`config.mk`:
```
export PLATFORM = asap7
export DESIGN_NAME = decryption_module
export DESIGN_NICKNAME = d
export VERILOG_FILES = /design/src/rtl/decryption_module.sv
export SDC_FILE = /design/constraint.sdc
export NUM_CORES = 1
export LEC_CHECK = 0
export BUFFER_PORTS_ARGS = -buffer_cell BUFx2_ASAP7_75t_R
export CAP_MARGIN = 5
export CORE_MARGIN = 0.5
export CORE_UTILIZATION = 48
export CORNER = TC
export DETAILED_ROUTE_END_ITERATION = 16
export PLACE_DENSITY = 0.78
export REMOVE_ABC_BUFFERS = 1
export SYNTH_ARGS = -nofsm -noshare
export SYNTH_HDL_FRONTEND = slang
export SYNTH_SLANG_ARGS = --single-unit
```
`constraint.sdc`:
```
# times in ps, capacitances in fF
create_clock -name clk -period 380 [get_ports clk]
set_input_delay 19 -clock clk [delete_from_list [all_inputs] [get_ports clk]]
set_output_delay 19 -clock clk [all_outputs]
set_load 0.5 [all_outputs]
```
`src/rtl/decryption_module.sv`:
```
// Iterative decryptor for a rotate/XOR round cipher: one inverse round per clock, fixed latency.
// Optional DEC_PARITY_EN adds a cipher_par input checked at accept; a mismatch yields out_err=1, data_out=0.
module decryption_module #(
    parameter int N      = 8,
    parameter int ROUNDS = 4
) (
    input  logic         clk,
    input  logic         rst,
    input  logic         in_valid,
    output logic         in_ready,
    input  logic [N-1:0] cipher_in,
    input  logic [N-1:0] key,
`ifdef DEC_PARITY_EN
    input  logic         cipher_par,
`endif
    output logic         out_valid,
    input  logic         out_ready,
    output logic [N-1:0] data_out,
    output logic         out_err,
    output logic         busy
);

    localparam int CW = $clog2(ROUNDS + 1);

    typedef enum logic [1:0] {IDLE, RUN, DONE} state_t;

    state_t        state_q, state_d;
    logic [N-1:0]  x_q, x_d;
    logic [N-1:0]  key_q, key_d;
    logic [CW-1:0] cnt_q, cnt_d;
`ifdef DEC_PARITY_EN
    logic          err_q, err_d;
`endif

    function automatic logic [N-1:0] rotl_n(input logic [N-1:0] v, input int s);
        logic [N-1:0] r;
        int           m;
        r = v;
        m = s % N;
        for (int i = 0; i < N; i++) begin
            if (i < m) r = {r[N-2:0], r[N-1]};
        end
        return r;
    endfunction

    function automatic logic [N-1:0] rotr1(input logic [N-1:0] v);
        return {v[0], v[N-1:1]};
    endfunction

    always_comb begin
        state_d = state_q;
        x_d     = x_q;
        key_d   = key_q;
        cnt_d   = cnt_q;
`ifdef DEC_PARITY_EN
        err_d   = err_q;
`endif
        case (state_q)
            IDLE: begin
                if (in_valid) begin
                    state_d = RUN;
                    x_d     = cipher_in;
                    key_d   = key;
                    cnt_d   = '0;
`ifdef DEC_PARITY_EN
                    err_d   = (cipher_par != ^cipher_in);
`endif
                end
            end
            RUN: begin
                // Counter walks 0..ROUNDS; rounds are applied in reverse order, r = ROUNDS-1-cnt.
                if (cnt_q == CW'(ROUNDS)) begin
                    state_d = DONE;
                end else begin
                    x_d   = rotr1(x_q) ^ rotl_n(key_q, ROUNDS - 1 - int'(cnt_q));
                    cnt_d = cnt_q + CW'(1);
                end
            end
            DONE: begin
                if (out_ready) state_d = IDLE;
            end
            default: state_d = IDLE;
        endcase
    end

    always_ff @(posedge clk or posedge rst) begin
        if (rst) begin
            state_q <= IDLE;
            x_q     <= '0;
            key_q   <= '0;
            cnt_q   <= '0;
`ifdef DEC_PARITY_EN
            err_q   <= 1'b0;
`endif
        end else begin
            state_q <= state_d;
            x_q     <= x_d;
            key_q   <= key_d;
            cnt_q   <= cnt_d;
`ifdef DEC_PARITY_EN
            err_q   <= err_d;
`endif
        end
    end

    assign in_ready  = (state_q == IDLE);
    assign out_valid = (state_q == DONE);
    assign busy      = (state_q != IDLE);

    // Outputs are masked outside DONE so intermediate round values never escape.
`ifdef DEC_PARITY_EN
    assign out_err  = out_valid & err_q;
    assign data_out = (out_valid && !err_q) ? x_q : '0;
`else
    assign out_err  = 1'b0;
    assign data_out = out_valid ? x_q : '0;
`endif

endmodule

```
# [Word-level counts from Yosys, hierarchy flattened]
# Index checks and enable logic that the tools add are counted.
# W data, S select, Z words.
[word_totals] inputBits=20 wordCells=59 output_inout_bits=12 register_bits=21
[op_classes] n_reduce_logical=7 magnitude_cmp=8 n_mux=29 n_addsub=2 bitwise=2 n_eq_ne=7
[op_table] cell="$mux W8" count=21
[op_table] cell="$lt A4 B4 Y1 const A" count=4
[op_table] cell="$pmux W8 S2" count=1
[op_table] cell="$lt A3 B4 Y1 const A" count=2
[op_table] cell="$xor A8 B8 Y8" count=1
[op_table] cell="$mux W2" count=3
[op_table] cell="$mux W3" count=2
[op_table] cell="$ne A2 B2 Y1 const B" count=3
[op_table] cell="$pmux W2 S3" count=1
[op_table] cell="$pmux W3 S2" count=1
[op_table] cell="$reduce_and A3 Y1" count=2
[op_table] cell="$lt A1 B4 Y1 const A" count=1
[op_table] cell="$lt A2 B4 Y1 const A" count=1
[op_table] cell="$reduce_bool A2 Y1" count=2
[op_table] cell="$sub A2 B3 Y4 const A" count=1
[op_table] cell="$add A3 B1 Y3 const B" count=1
[op_table] cell="$eq A3 B3 Y1 const B" count=1
[op_table] cell="$reduce_or A3 Y1" count=1
[op_table] cell="$eq A2 B1 Y1 const B" count=1
[op_table] cell="$eq A2 B2 Y1 const B" count=1
[op_table] cell="$logic_not A2 Y1" count=1
[op_table] cell="$ne A2 B1 Y1 const B" count=1
[op_table] cell="$reduce_and A2 Y1" count=1
[op_table] cell="$and A1 B1 Y1" count=1

# [Longest topological paths before layout]
# Gate-level depths: netlist (run 1).
[logic_depth] word_depth=25 depth_mapped=8 ltp_nobuf=6

# [Least setup slack after synthesis (run 1)]
# Ideal clock, no wire load.
[synth_path] path_kind="register to register" startpoint="register cnt_q[0]" endpoint="register x_q[6]" slack_ps=107.9 setup_time_ps=26.6 path_stages_with_launch=7 t_arrival_ps=245.5 t_required_ps=353.4 path_buffers=1 synth_period_minus_slack_ps=272.1 path_cell_list="DFFASRHQNx1 > BUFx3 > OR2x2 > AO21x1 > OA211x2 > OR4x1 > NAND3x1"
[synth_via] elab_chain_cells=25 elab_cells_between_ends=35 classes_between="1 x add/sub; 8 x order compare; 2 x eq/ne; 20 x mux; 2 x bitwise; 2 x reduce/logical"
[synth_rtl] item="start, declared" line_no="30" rtl="logic [CW-1:0] cnt_q, cnt_d;"
[synth_rtl] item="start signal, assigned" line_no="99" rtl="cnt_q <= cnt_d;"
[synth_rtl] item="$sub A2 B3 Y4" line_no="75" rtl="x_d = rotr1(x_q) ^ rotl_n(key_q, ROUNDS - 1 - int'(cnt_q));"
[synth_rtl] item="$reduce_or A3 Y1 (no line)"
[synth_rtl] item="$and A1 B1 Y1 (no line)"
[synth_rtl] item="$lt A1 B4 Y1" line_no="41" rtl="if (i < m) r = {r[N-2:0], r[N-1]};"
[synth_rtl] item="$mux W8" line_no="41"
[synth_rtl] item="$mux W8" line_no="72" rtl="if (cnt_q == CW'(ROUNDS)) begin"
[synth_rtl] item="$mux W8" line_no="58" rtl="case (state_q)"
[synth_rtl] item="$mux W8" line_no="41"
[synth_rtl] item="(+6 left out)"
[synth_rtl] item="$mux W8" line_no="72"
[synth_rtl] item="$mux W8" line_no="58"
[synth_rtl] item="$mux W8 (4 in series)" line_no="41"
[synth_rtl] item="$mux W8" line_no="72"
[synth_rtl] item="$mux W8" line_no="58"
[synth_rtl] item="$xor A8 B8 Y8" line_no="75"
[synth_rtl] item="$mux W8" line_no="72"
[synth_rtl] item="$pmux W8 S2" line_no="58"
[synth_rtl] item="end signal, assigned" line_no="89" rtl="x_q <= '0;"
[synth_rtl] item="end signal, assigned" line_no="97" rtl="x_q <= x_d;"
[synth_rtl] item="end, declared" line_no="28" rtl="logic [N-1:0] x_q, x_d;"
# Parallel ways exist; a longest one is shown, timed or not. The select of a mux whose other input is x is not followed.
# A chain may end at the register's enable or synchronous reset.

# [Final worst setup path (run 1)]
[layout_path] startpoint="register state_q[0]" endpoint="register x_q[0]"
[layout_via] elab_chain_cells=3 elab_cells_between_ends=7 classes_between="3 x eq/ne; 1 x mux; 3 x reduce/logical"
[layout_rtl] item="start, declared" line_no="27" rtl="state_t state_q, state_d;"
[layout_rtl] item="start signal, assigned" line_no="96" rtl="state_q <= state_d;"
[layout_rtl] item="$eq A2 B1 Y1 or $logic_not A2 Y1 (tied branches)" line_no="58"
[layout_rtl] item="$ne A2 B2 Y1 (no line) or $reduce_bool A2 Y1 (tied branches)"
[layout_rtl] item="$reduce_and A3 Y1 (no line)"
# Parallel ways exist; a longest one is shown, timed or not.

==> impl_metrics.py, run 1 <==
metrics = {
    "outcome": {
        "status": "complete, no violations",
    },
    "routing": {
        "drt_first_pass_iters": 2,
        "vias": 1971,
        "wl_m3_um": 258,
        "wl_m4_um": 40,
        "first_iter_violations": 23,
        "drtAntennaViolNets": 0,
        "wl_per_cell_um": 1.61,
        "drt-m2-wl_um": 177,
        "via_per_inst": 6.53,
        "drcViolationCount": 0,
        "routed_wl_um": 487,
        "highest_layer": "M5",
    },
    "logic_synthesis": {
        "ys_seq_area_share_pct": 33.1,
        "ys_ff_latch": 21,
        "yosys_warnings": 1,
        "yosysUniqueCellTypes": 32,
        "synth.area.top_cells": "DFFASRHQNx1 33%, AND3x1 6.9%, AO21x1 6.5%",
        "syn_area_um2": 24.1,
        "synth_top_area_share_pct": 33.1,
        "synth_top_cell_by_area": "DFFASRHQNx1",
        "async_flop_share_pct": 100,
        "syn_inst": 190,
        "yosys_most_used_dff": "DFFASRHQNx1",
        "avgSynthCellArea_um2": 0.127,
    },
    "die": {
        "rows": 26,
        "die_h_um": 8.08,
        "pin_count": 32,
        "initial_core_util_pct": 48.9,
        "die-area_um2": 65.3,
        "coreArea_um2": 49.3,
        "die_w_um": 8.08,
    },
    "pwr": {
        "total_power_w": 0.000548,
        "leakage_nw": 20.1,
        "ir_worst_vdd_mv": 4.43,
        "pwr_density_cell_nw_per_um2": 18800,
    },
    "timing": {
        "slew_viol_final": 0,
        "holdWs_ps": 10.5,
        "relSlewSlack_pct": 42.4,
        "rsz0062_at_grt": "false",
        "fin_skew_ps": 4.24,
        "post-route-min-period_ps": 329,
        "setup_slack_ps": 50.9,
        "fmax_mhz": 3040,
        "post-route-period-util_pct": 86.6,
        "setup_viol": 0,
        "worst_slew_pin_slew_ps": 184,
        "finalHoldViolations": 0,
        "setup_tns_ps": 0,
    },
    "placement": {
        "placed_area_um2": 27.5,
        "gp_congestion": 0.531,
        "hpwl_um": 337,
        "pre_cts_ws_ps": 49.8,
        "port_buffers": 30,
    },
    "global_routing": {
        "overflow": 0,
        "grt_use_total_pct": 9.47,
        "grt_pass1_vias": 1801,
        "grt_start_max_net_pins": 22,
        "grt_first_pass_wirelength_um": 803,
    },
    "worst_setup_path": {
        "path_buf_inv": 3,
        "worstPathRequired_ps": 413,
        "r2r_end": "x_q[0]",
        "ff2ff_path_depth": 7,
        "criticalPathCategory": "reg -> reg",
        "cpPeakStageDelay_ps": 80,
        "worstSetupEndpointType": "flip-flop",
        "worstReg2RegStart": "state_q[0]",
        "path_cells": "BUFx3 > INVx2 > NAND2x2 > OA21x2 > INVx3 > AND4x1 > OR3x1",
        "cpLargestDelayFamily": "buffers and inverters",
        "critPathLaunchType": "flip-flop",
        "critical_path.max_fanout": 16,
        "r2r_setup_slack_ps": 51,
        "critPathSlowestCell": "DFFASRHQNx1",
        "arrival_ps": 362,
    },
    "clock_network": {
        "cts-root-buf": "BUFx2",
        "tritoncts": "built",
        "cts_setup_buffers": 0,
        "clkTransAtPathRegs_ps": 39,
        "clock_latency_ps": 49,
        "cts_buffers": 3,
        "cts_htree_levels": 1,
        "clock_sinks": 21,
        "clockBufferDepth": 2,
    },
    "cells_and_area": {
        "final_area_um2": 29.1,
        "nets": 271,
        "drive_gt1_share_pct": 37.2,
        "fillers": 286,
        "synthToLayoutAreaGrowth_pct": 20.9,
        "n_antenna_cell": 0,
    },
    "flow_run": {
        "max_cap_violations": 0,
    },
    "worst_hold_path": {
        "hp-class": "in -> async",
    },
}
-- synthesized netlist by cell type (4+ instances only) --
cell type,number
BUFx2,7
OA21x2,8
AND3x1,19
AND4x1,8
AO22x1,5
NOR2x1,4
OR3x1,15
NOR3x1,6
AND2x2,8
OR2x2,7
DFFASRHQNx1,21
OA211x2,6
INVx1,21
NAND2x1,5
AO21x1,18
-- placed cells by master (no fill, tap or decap), drive strengths merged, types with 8 or more instances in the layout --
master,count
AND4,8
OR3,15
AND2,9
AO21,18
BUF,54
INV,24
OA21,8
DFFASRHQN,21
TIEHI,21
AND3,19
-- layer usage --
metal,track usage (%),vias up
M7,0,-
M6,0,0
M5,2.65,0
M4,2.02,19
M3,20.1,124
M2,20.8,1060
M1,-,768
-- repair_timing --
item,in CTS,in global routing
hold endpoints to repair,9,3
hold buffers,14,3
gates resized for setup,0,0
-- through the flow --
| step | std cells | util [%] |
|---|---|---|
| floorplan | 196 | - |
| global placement | 281 | 55.7 |
| detailed placement | 281 | 55.7 |
| CTS | 299 | 58.6 |
| global route | 302 | 59.1 |
| finish | 302 | 59.1 |
-- report_power, final --
group          internal, W  switching (W)  leakage [nW]
Sequential        0.000111      0.0000352          3.69
Clock            0.0000192      0.0000217         0.512
Combinational     0.000176       0.000186          15.9
-- flip-flops by register name, indices dropped and copies added (netlist names) --
name and count:
cnt_q 3, state_q 2, key_q 8, x_q 8
-- worst reg2reg max path, stage by stage, from the launching register on --
cell and delay, ps:
DFFASRHQNx1 80, BUFx3 40, INVx2 20, NAND2x2 21
OA21x2 60, INVx3 37, AND4x1 38, OR3x1 18
-- worst max path at each step --
stage          cells past startpoint       start      to
2_1_floorplan                      6  state_q[0]  x_q[6]
3_3_place_gp                       6  state_q[1]  x_q[6]
3_5_place_dp                       6  state_q[1]  x_q[6]
4_1_cts                            6  state_q[1]  x_q[6]
5_1_grt                            6  state_q[1]  x_q[6]
6_report                           7  state_q[0]  x_q[0]
-- layout make-up --
type                            instances  area, um2  area share, %
Multi-Input combinational cell        129       13.5           46.2
Tie cell                               22      0.962           3.30
Tap cell                               52       1.52           5.21
Timing Repair Buffer                   50       3.69           12.7
Inverter                               24       1.11           3.81
Clock buffer                            4      0.423           1.45
Sequential cell                        21       7.96           27.3
-- logic make-up after synthesis --
logic type             Yosys count  share of synthesized area [%]
AO/OA/AOI/OAI                   50                           23.4
AND/OR/NAND/NOR                 79                           32.4
buffers and inverters           38                           10.7
flip-flops                      21                           33.1
other                            2                          0.363
Power figures use the tool's default switching activity.
==> run 2, diff against run 1 <==
--- a/config.mk
+++ b/config.mk
@@ -11,6 +11,7 @@
 export CORE_UTILIZATION = 48
 export CORNER = TC
 export DETAILED_ROUTE_END_ITERATION = 16
+export GPL_TIMING_DRIVEN = 0
 export PLACE_DENSITY = 0.78
 export REMOVE_ABC_BUFFERS = 1
 export SYNTH_ARGS = -nofsm -noshare
==> constraint.sdc (replaced) <==
# times in ps, capacitances in fF
create_clock -name clk -period 410 [get_ports clk]
set_input_delay 20.5 -clock clk [delete_from_list [all_inputs] [get_ports clk]]
set_output_delay 20.5 -clock clk [all_outputs]
set_load 0.5 [all_outputs]
==> impl_metrics.py, run 2 (same netlist as run 1, synthesis figures left out) <==
metrics = {
    "clock_network": {
        "tritoncts": "built",
        "cts_buffers": 3,
        "clock_latency_ps": 48,
        "clockBufferDepth": 2,
        "clock_sinks": 21,
        "clkTransAtPathRegs_ps": 37,
        "cts_resized": 0,
        "cts_setup_buffers": 0,
        "cts-root-buf": "BUFx2",
        "hold_buffers": 8,
        "cts_htree_levels": 1,
    },
    "worst_setup_path": {
        "worstReg2RegStart": "state_q[0]",
        "worstPathRequired_ps": 440,
        "worstSetupEndpointType": "flip-flop",
        "critPathLaunchType": "flip-flop",
        "critPathSlowestCell": "DFFASRHQNx1",
        "arrival_ps": 410,
        "r2r_end": "x_q[6]",
        "cpMostUsedCell": "OA21x2",
        "criticalPathCategory": "reg -> reg",
        "ff2ff_path_depth": 6,
        "critical_path.max_fanout": 18,
        "path_cells": "AND2x4 > NAND2x2 > OA21x2 > INVx3 > OA21x2 > NAND3x1",
        "cpPeakStageDelay_ps": 119,
        "r2r_setup_slack_ps": 29,
    },
    "routing": {
        "drtAntennaViolNets": 0,
        "vias": 1902,
        "wl_m3_um": 225,
        "via_per_inst": 6.56,
        "drt_first_pass_iters": 4,
        "first_iter_violations": 64,
        "routed_wl_um": 451,
        "wl_m4_um": 49,
        "wl_per_cell_um": 1.56,
        "drt-m2-wl_um": 167,
        "drcViolationCount": 0,
    },
    "cells_and_area": {
        "fillers": 290,
        "layout_common_cells": "42 x BUFx2, 21 x INVx1, 21 x DFFASRHQNx1, 21 x TIEHIx1, 19 x AND3x1",
        "synthToLayoutAreaGrowth_pct": 16.5,
        "drive_gt1_share_pct": 34.0,
        "n_antenna_cell": 0,
        "final_common_cell": "BUFx2",
        "nets": 259,
        "reg_top3": "key_q: 8 flops, x_q: 8 flops, cnt_q: 3 flops",
    },
    "global_routing": {
        "grt_first_pass_wirelength_um": 756,
        "grt_pass1_vias": 1739,
        "grt_use_total_pct": 8.92,
        "grt_start_max_net_pins": 22,
        "overflow": 0,
    },
    "flow_run": {
        "max_cap_violations": 0,
    },
    "timing": {
        "worst_slew_pin_slew_ps": 180,
        "fin_skew_ps": 4.91,
        "fmax_mhz": 2630,
        "rsz0062_at_grt": "false",
        "setup_viol": 0,
        "finalHoldViolations": 0,
        "holdWs_ps": 3.49,
        "setup_slack_ps": 29.4,
        "post-route-min-period_ps": 381,
        "post-route-period-util_pct": 92.8,
        "relSlewSlack_pct": 43.8,
        "setup_tns_ps": 0,
        "slew_viol_final": 0,
    },
    "die": {
        "rows": 26,
        "die_w_um": 8.08,
        "die_h_um": 8.08,
        "coreArea_um2": 49.3,
        "die-area_um2": 65.3,
        "initial_core_util_pct": 48.9,
        "pin_count": 32,
    },
    "pwr": {
        "leakage_nw": 18.9,
        "ir_worst_vdd_mv": 3.10,
        "pwr_density_cell_nw_per_um2": 17500,
        "total_power_w": 0.000492,
    },
    "worst_hold_path": {
        "whs_endpoint": "state_q[1]",
        "hp-class": "in -> reg",
        "holdCritStartpoint": "out_ready",
        "holdPathStages": 4,
    },
    "outcome": {
        "status": "complete, no violations",
    },
    "placement": {
        "pre_cts_ws_ps": 33.7,
        "hpwl_um": 316,
        "gp_congestion": 0.491,
        "port_buffers": 30,
    },
}
==> run 2: cell count changes in the layout (fill, tap and decap cells not counted), sizes merged <==
| cell | delta |
|---|---|
| BUF | -12 |
==> run 2: metal layers <==
metal  part of all wire [%]  vias to the layer above  GRT usage, %
M4                       11                       15          2.46
M2                       37                     1006          19.7
M3                       50                      137          18.9
M1                        -                      744             -
M5                      1.8                        0          1.85
M7                        0                        -             0
M6                        0                        0             0
==> run 2: how the worst max path moves through the flow <==
stage,from,end,slack (ps),cells after the start
after floorplan,state_q[0],x_q[6],75,6
after global placement,state_q[0],x_q[6],38,6
after detailed placement,state_q[0],x_q[6],34,6
after CTS,state_q[0],x_q[6],32,6
after global routing,state_q[0],x_q[6],16,6
final,state_q[0],x_q[6],29,6
==> run 2: cell type report <==
class | count | area [um2] | area share (%)
clock buffers | 4 | 0.292 | 1.04
inverters | 24 | 1.11 | 3.95
tie cells | 22 | 0.962 | 3.43
repair buffers | 38 | 2.77 | 9.87
multi-input cells | 129 | 13.5 | 47.9
flip-flops and latches | 21 | 7.96 | 28.4
well taps | 52 | 1.52 | 5.40
==> run 2: power by group <==
group / internal [W] / switching, W
Clock: 0.00000999 / 0.0000187
Sequential: 0.000103 / 0.0000473
Combinational: 0.000158 / 0.000156
==> run 2: through the flow <==
step	util (%)	cells	instance area [um2]
2_1_floorplan	-	196	23.5
3_3_place_gp	55.2	278	27.2
3_5_place_dp	55.2	278	27.2
4_1_cts	57.0	290	28.1
5_1_grt	57.0	290	28.1
6_report	57.0	290	28.1
==> run 2: critical path: cells and delay by family, from the launching register on <==
family	cells	cell delay, ps
AO/OA/AOI/OAI	2	102
buffers and inverters	1	34
flip-flops	1	119
AND/OR/NAND/NOR	3	98
==> run 3, diff against run 2 <==
--- a/config.mk
+++ b/config.mk
@@ -12,7 +12,7 @@
 export CORNER = TC
 export DETAILED_ROUTE_END_ITERATION = 16
 export GPL_TIMING_DRIVEN = 0
-export PLACE_DENSITY = 0.78
+export PLACE_DENSITY = 0.81
 export REMOVE_ABC_BUFFERS = 1
 export SYNTH_ARGS = -nofsm -noshare
 export SYNTH_HDL_FRONTEND = slang
==> constraint.sdc (replaced) <==
# times in ps, capacitances in fF
create_clock -name clk -period 330 [get_ports clk]
set_input_delay 16.5 -clock clk [delete_from_list [all_inputs] [get_ports clk]]
set_output_delay 16.5 -clock clk [all_outputs]
set_load 0.5 [all_outputs]
==> impl_metrics.py, run 3 (same netlist as run 1, synthesis figures left out) <==
metrics = {
    "outcome": {
        "status": "complete, no violations",
    },
    "placement": {
        "gp_congestion": 0.492,
        "hpwl_um": 317,
        "placed_area_um2": 27.2,
        "port_buffers": 30,
    },
    "global_routing": {
        "grt_first_pass_wirelength_um": 788,
        "overflow": 0,
        "grt_pass1_vias": 1793,
        "grt_use_total_pct": 9.27,
        "grt_start_max_net_pins": 22,
    },
    "timing": {
        "holdWs_ps": 9.15,
        "rsz0062_at_grt": "false",
        "worst_slew_pin_slew_ps": 186,
        "setup_viol": 0,
        "post-route-min-period_ps": 294,
        "fmax_mhz": 3400,
        "post-route-period-util_pct": 89.2,
        "relSlewSlack_pct": 41.7,
        "finalHoldViolations": 0,
        "slew_viol_final": 0,
        "fin_skew_ps": 3.81,
    },
    "cells_and_area": {
        "layout_common_cells": "51 x BUFx2, 21 x INVx1, 21 x DFFASRHQNx1, 21 x TIEHIx1, 19 x AND3x1",
        "drive_gt1_share_pct": 38.2,
        "nets": 275,
        "reg_top3": "key_q: 8 flops, x_q: 8 flops, cnt_q: 3 flops",
        "n_antenna_cell": 0,
        "synthToLayoutAreaGrowth_pct": 22.0,
        "final_common_cell": "BUFx2",
        "final_area_um2": 29.4,
    },
    "pwr": {
        "p_clk_share_pct": 5.7,
        "combPwrFrac_pct": 67.1,
        "leakage_nw": 20.4,
        "pwr_density_cell_nw_per_um2": 21600,
        "p_switching_w": 0.000281,
        "ir_worst_vdd_mv": 5.01,
        "internal-power_w": 0.000355,
        "swShare_pct": 44.2,
        "seqPwrFrac_pct": 27.2,
    },
    "routing": {
        "via_per_inst": 6.34,
        "wl_per_cell_um": 1.57,
        "drt_first_pass_iters": 3,
        "routed_wl_um": 481,
        "drtAntennaViolNets": 0,
        "drcViolationCount": 0,
        "first_iter_violations": 25,
        "vias": 1940,
    },
    "die": {
        "die_h_um": 8.08,
        "pin_count": 32,
        "rows": 26,
        "initial_core_util_pct": 48.9,
        "die-area_um2": 65.3,
        "coreArea_um2": 49.3,
        "die_w_um": 8.08,
    },
    "clock_network": {
        "clock_latency_ps": 48,
        "tritoncts": "built",
        "clock_sinks": 21,
        "cts_htree_levels": 1,
        "cts_buffers": 3,
        "clockBufferDepth": 2,
        "clkTransAtPathRegs_ps": 37,
        "cts-root-buf": "BUFx2",
    },
    "worst_setup_path": {
        "arrival_ps": 327,
        "worstSetupEndpointType": "flip-flop",
        "r2r_end": "x_q[6]",
        "worstPathRequired_ps": 363,
        "critical_path.max_fanout": 15,
        "critPathLaunchType": "flip-flop",
        "criticalPathCategory": "reg -> reg",
        "r2r_setup_slack_ps": 36,
        "worstReg2RegStart": "cnt_q[2]",
        "ff2ff_path_depth": 6,
        "startpoint": "cnt_q[2]",
        "crit_end": "x_q[6]",
    },
    "flow_run": {
        "max_cap_violations": 0,
    },
    "worst_hold_path": {
        "hp-class": "in -> async",
    },
}
## run 3: changes by cell type in the layout (fill, tap and decap cells not counted)
cell | before | now
BUFx3 | 0 | 6
BUFx6f | 0 | 1
BUFx2 | 42 | 51
## run 3: through the flow
step	worst slack, ps	utilization [%]	total power, W	TNS, ps	std cells
finish	35.8	59.6	0.000636	0	306
global route	27.9	59.6	0.000660	0	306
CTS	36.3	58.9	0.000633	0	301
detailed placement	-44.8	55.2	0.000574	-242	278
global placement	-40.4	55.2	0.000568	-208	278
floorplan	-4.86	-	0.000521	-4.86	196
## run 3: what timing repair did
item	CTS	global route
endpoints found under the setup margin	9	0
hold endpoints to repair	9	5
setup buffers	7	0
hold buffers	12	5
resized for setup	0	0
## run 3: worst min-delay path by stage
stage                            start        to  slack, ps
after floorplan                 key[0]  key_q[0]         22
final                              rst    x_q[1]          9
after global placement          key[0]  key_q[0]         40
after CTS                       key[3]  key_q[3]        0.3
after global routing      cipher_in[6]    x_q[6]         12
after detailed placement        key[0]  key_q[0]         41
## run 3: cell type report
class                      count  area (um2)
fill                         281        19.9
multi-input combinational    129        13.5
sequential                    21        7.96
timing repair buffer          54        4.10
tap                           52        1.52
inverter                      24        1.11
tie                           22       0.962
clock buffer                   4       0.292
## run 3: per-layer routing
layer,global-route usage [%],wire length [um]
M5,1.72,7
M3,19.8,246
M7,0,0
M4,2.21,47
M6,0,0
M2,20.9,180
## run 3: worst max-delay path, cell delays in order, from the launching register on
cell and delay (ps):
DFFASRHQNx1 102, INVx2 34, AND3x1 27, OA21x2 30
BUFx6f 27, OR4x1 44, NAND3x1 14
## run 3: power by group through the flow
stage          clock [W]  sequential [W]  combinational [W]
2_1_floorplan          0        0.000179           0.000342
3_3_place_gp           0        0.000189           0.000380
3_5_place_dp           0        0.000189           0.000384
4_1_cts        0.0000363        0.000173           0.000424
5_1_grt        0.0000379        0.000176           0.000445
6_report       0.0000360        0.000173           0.000427
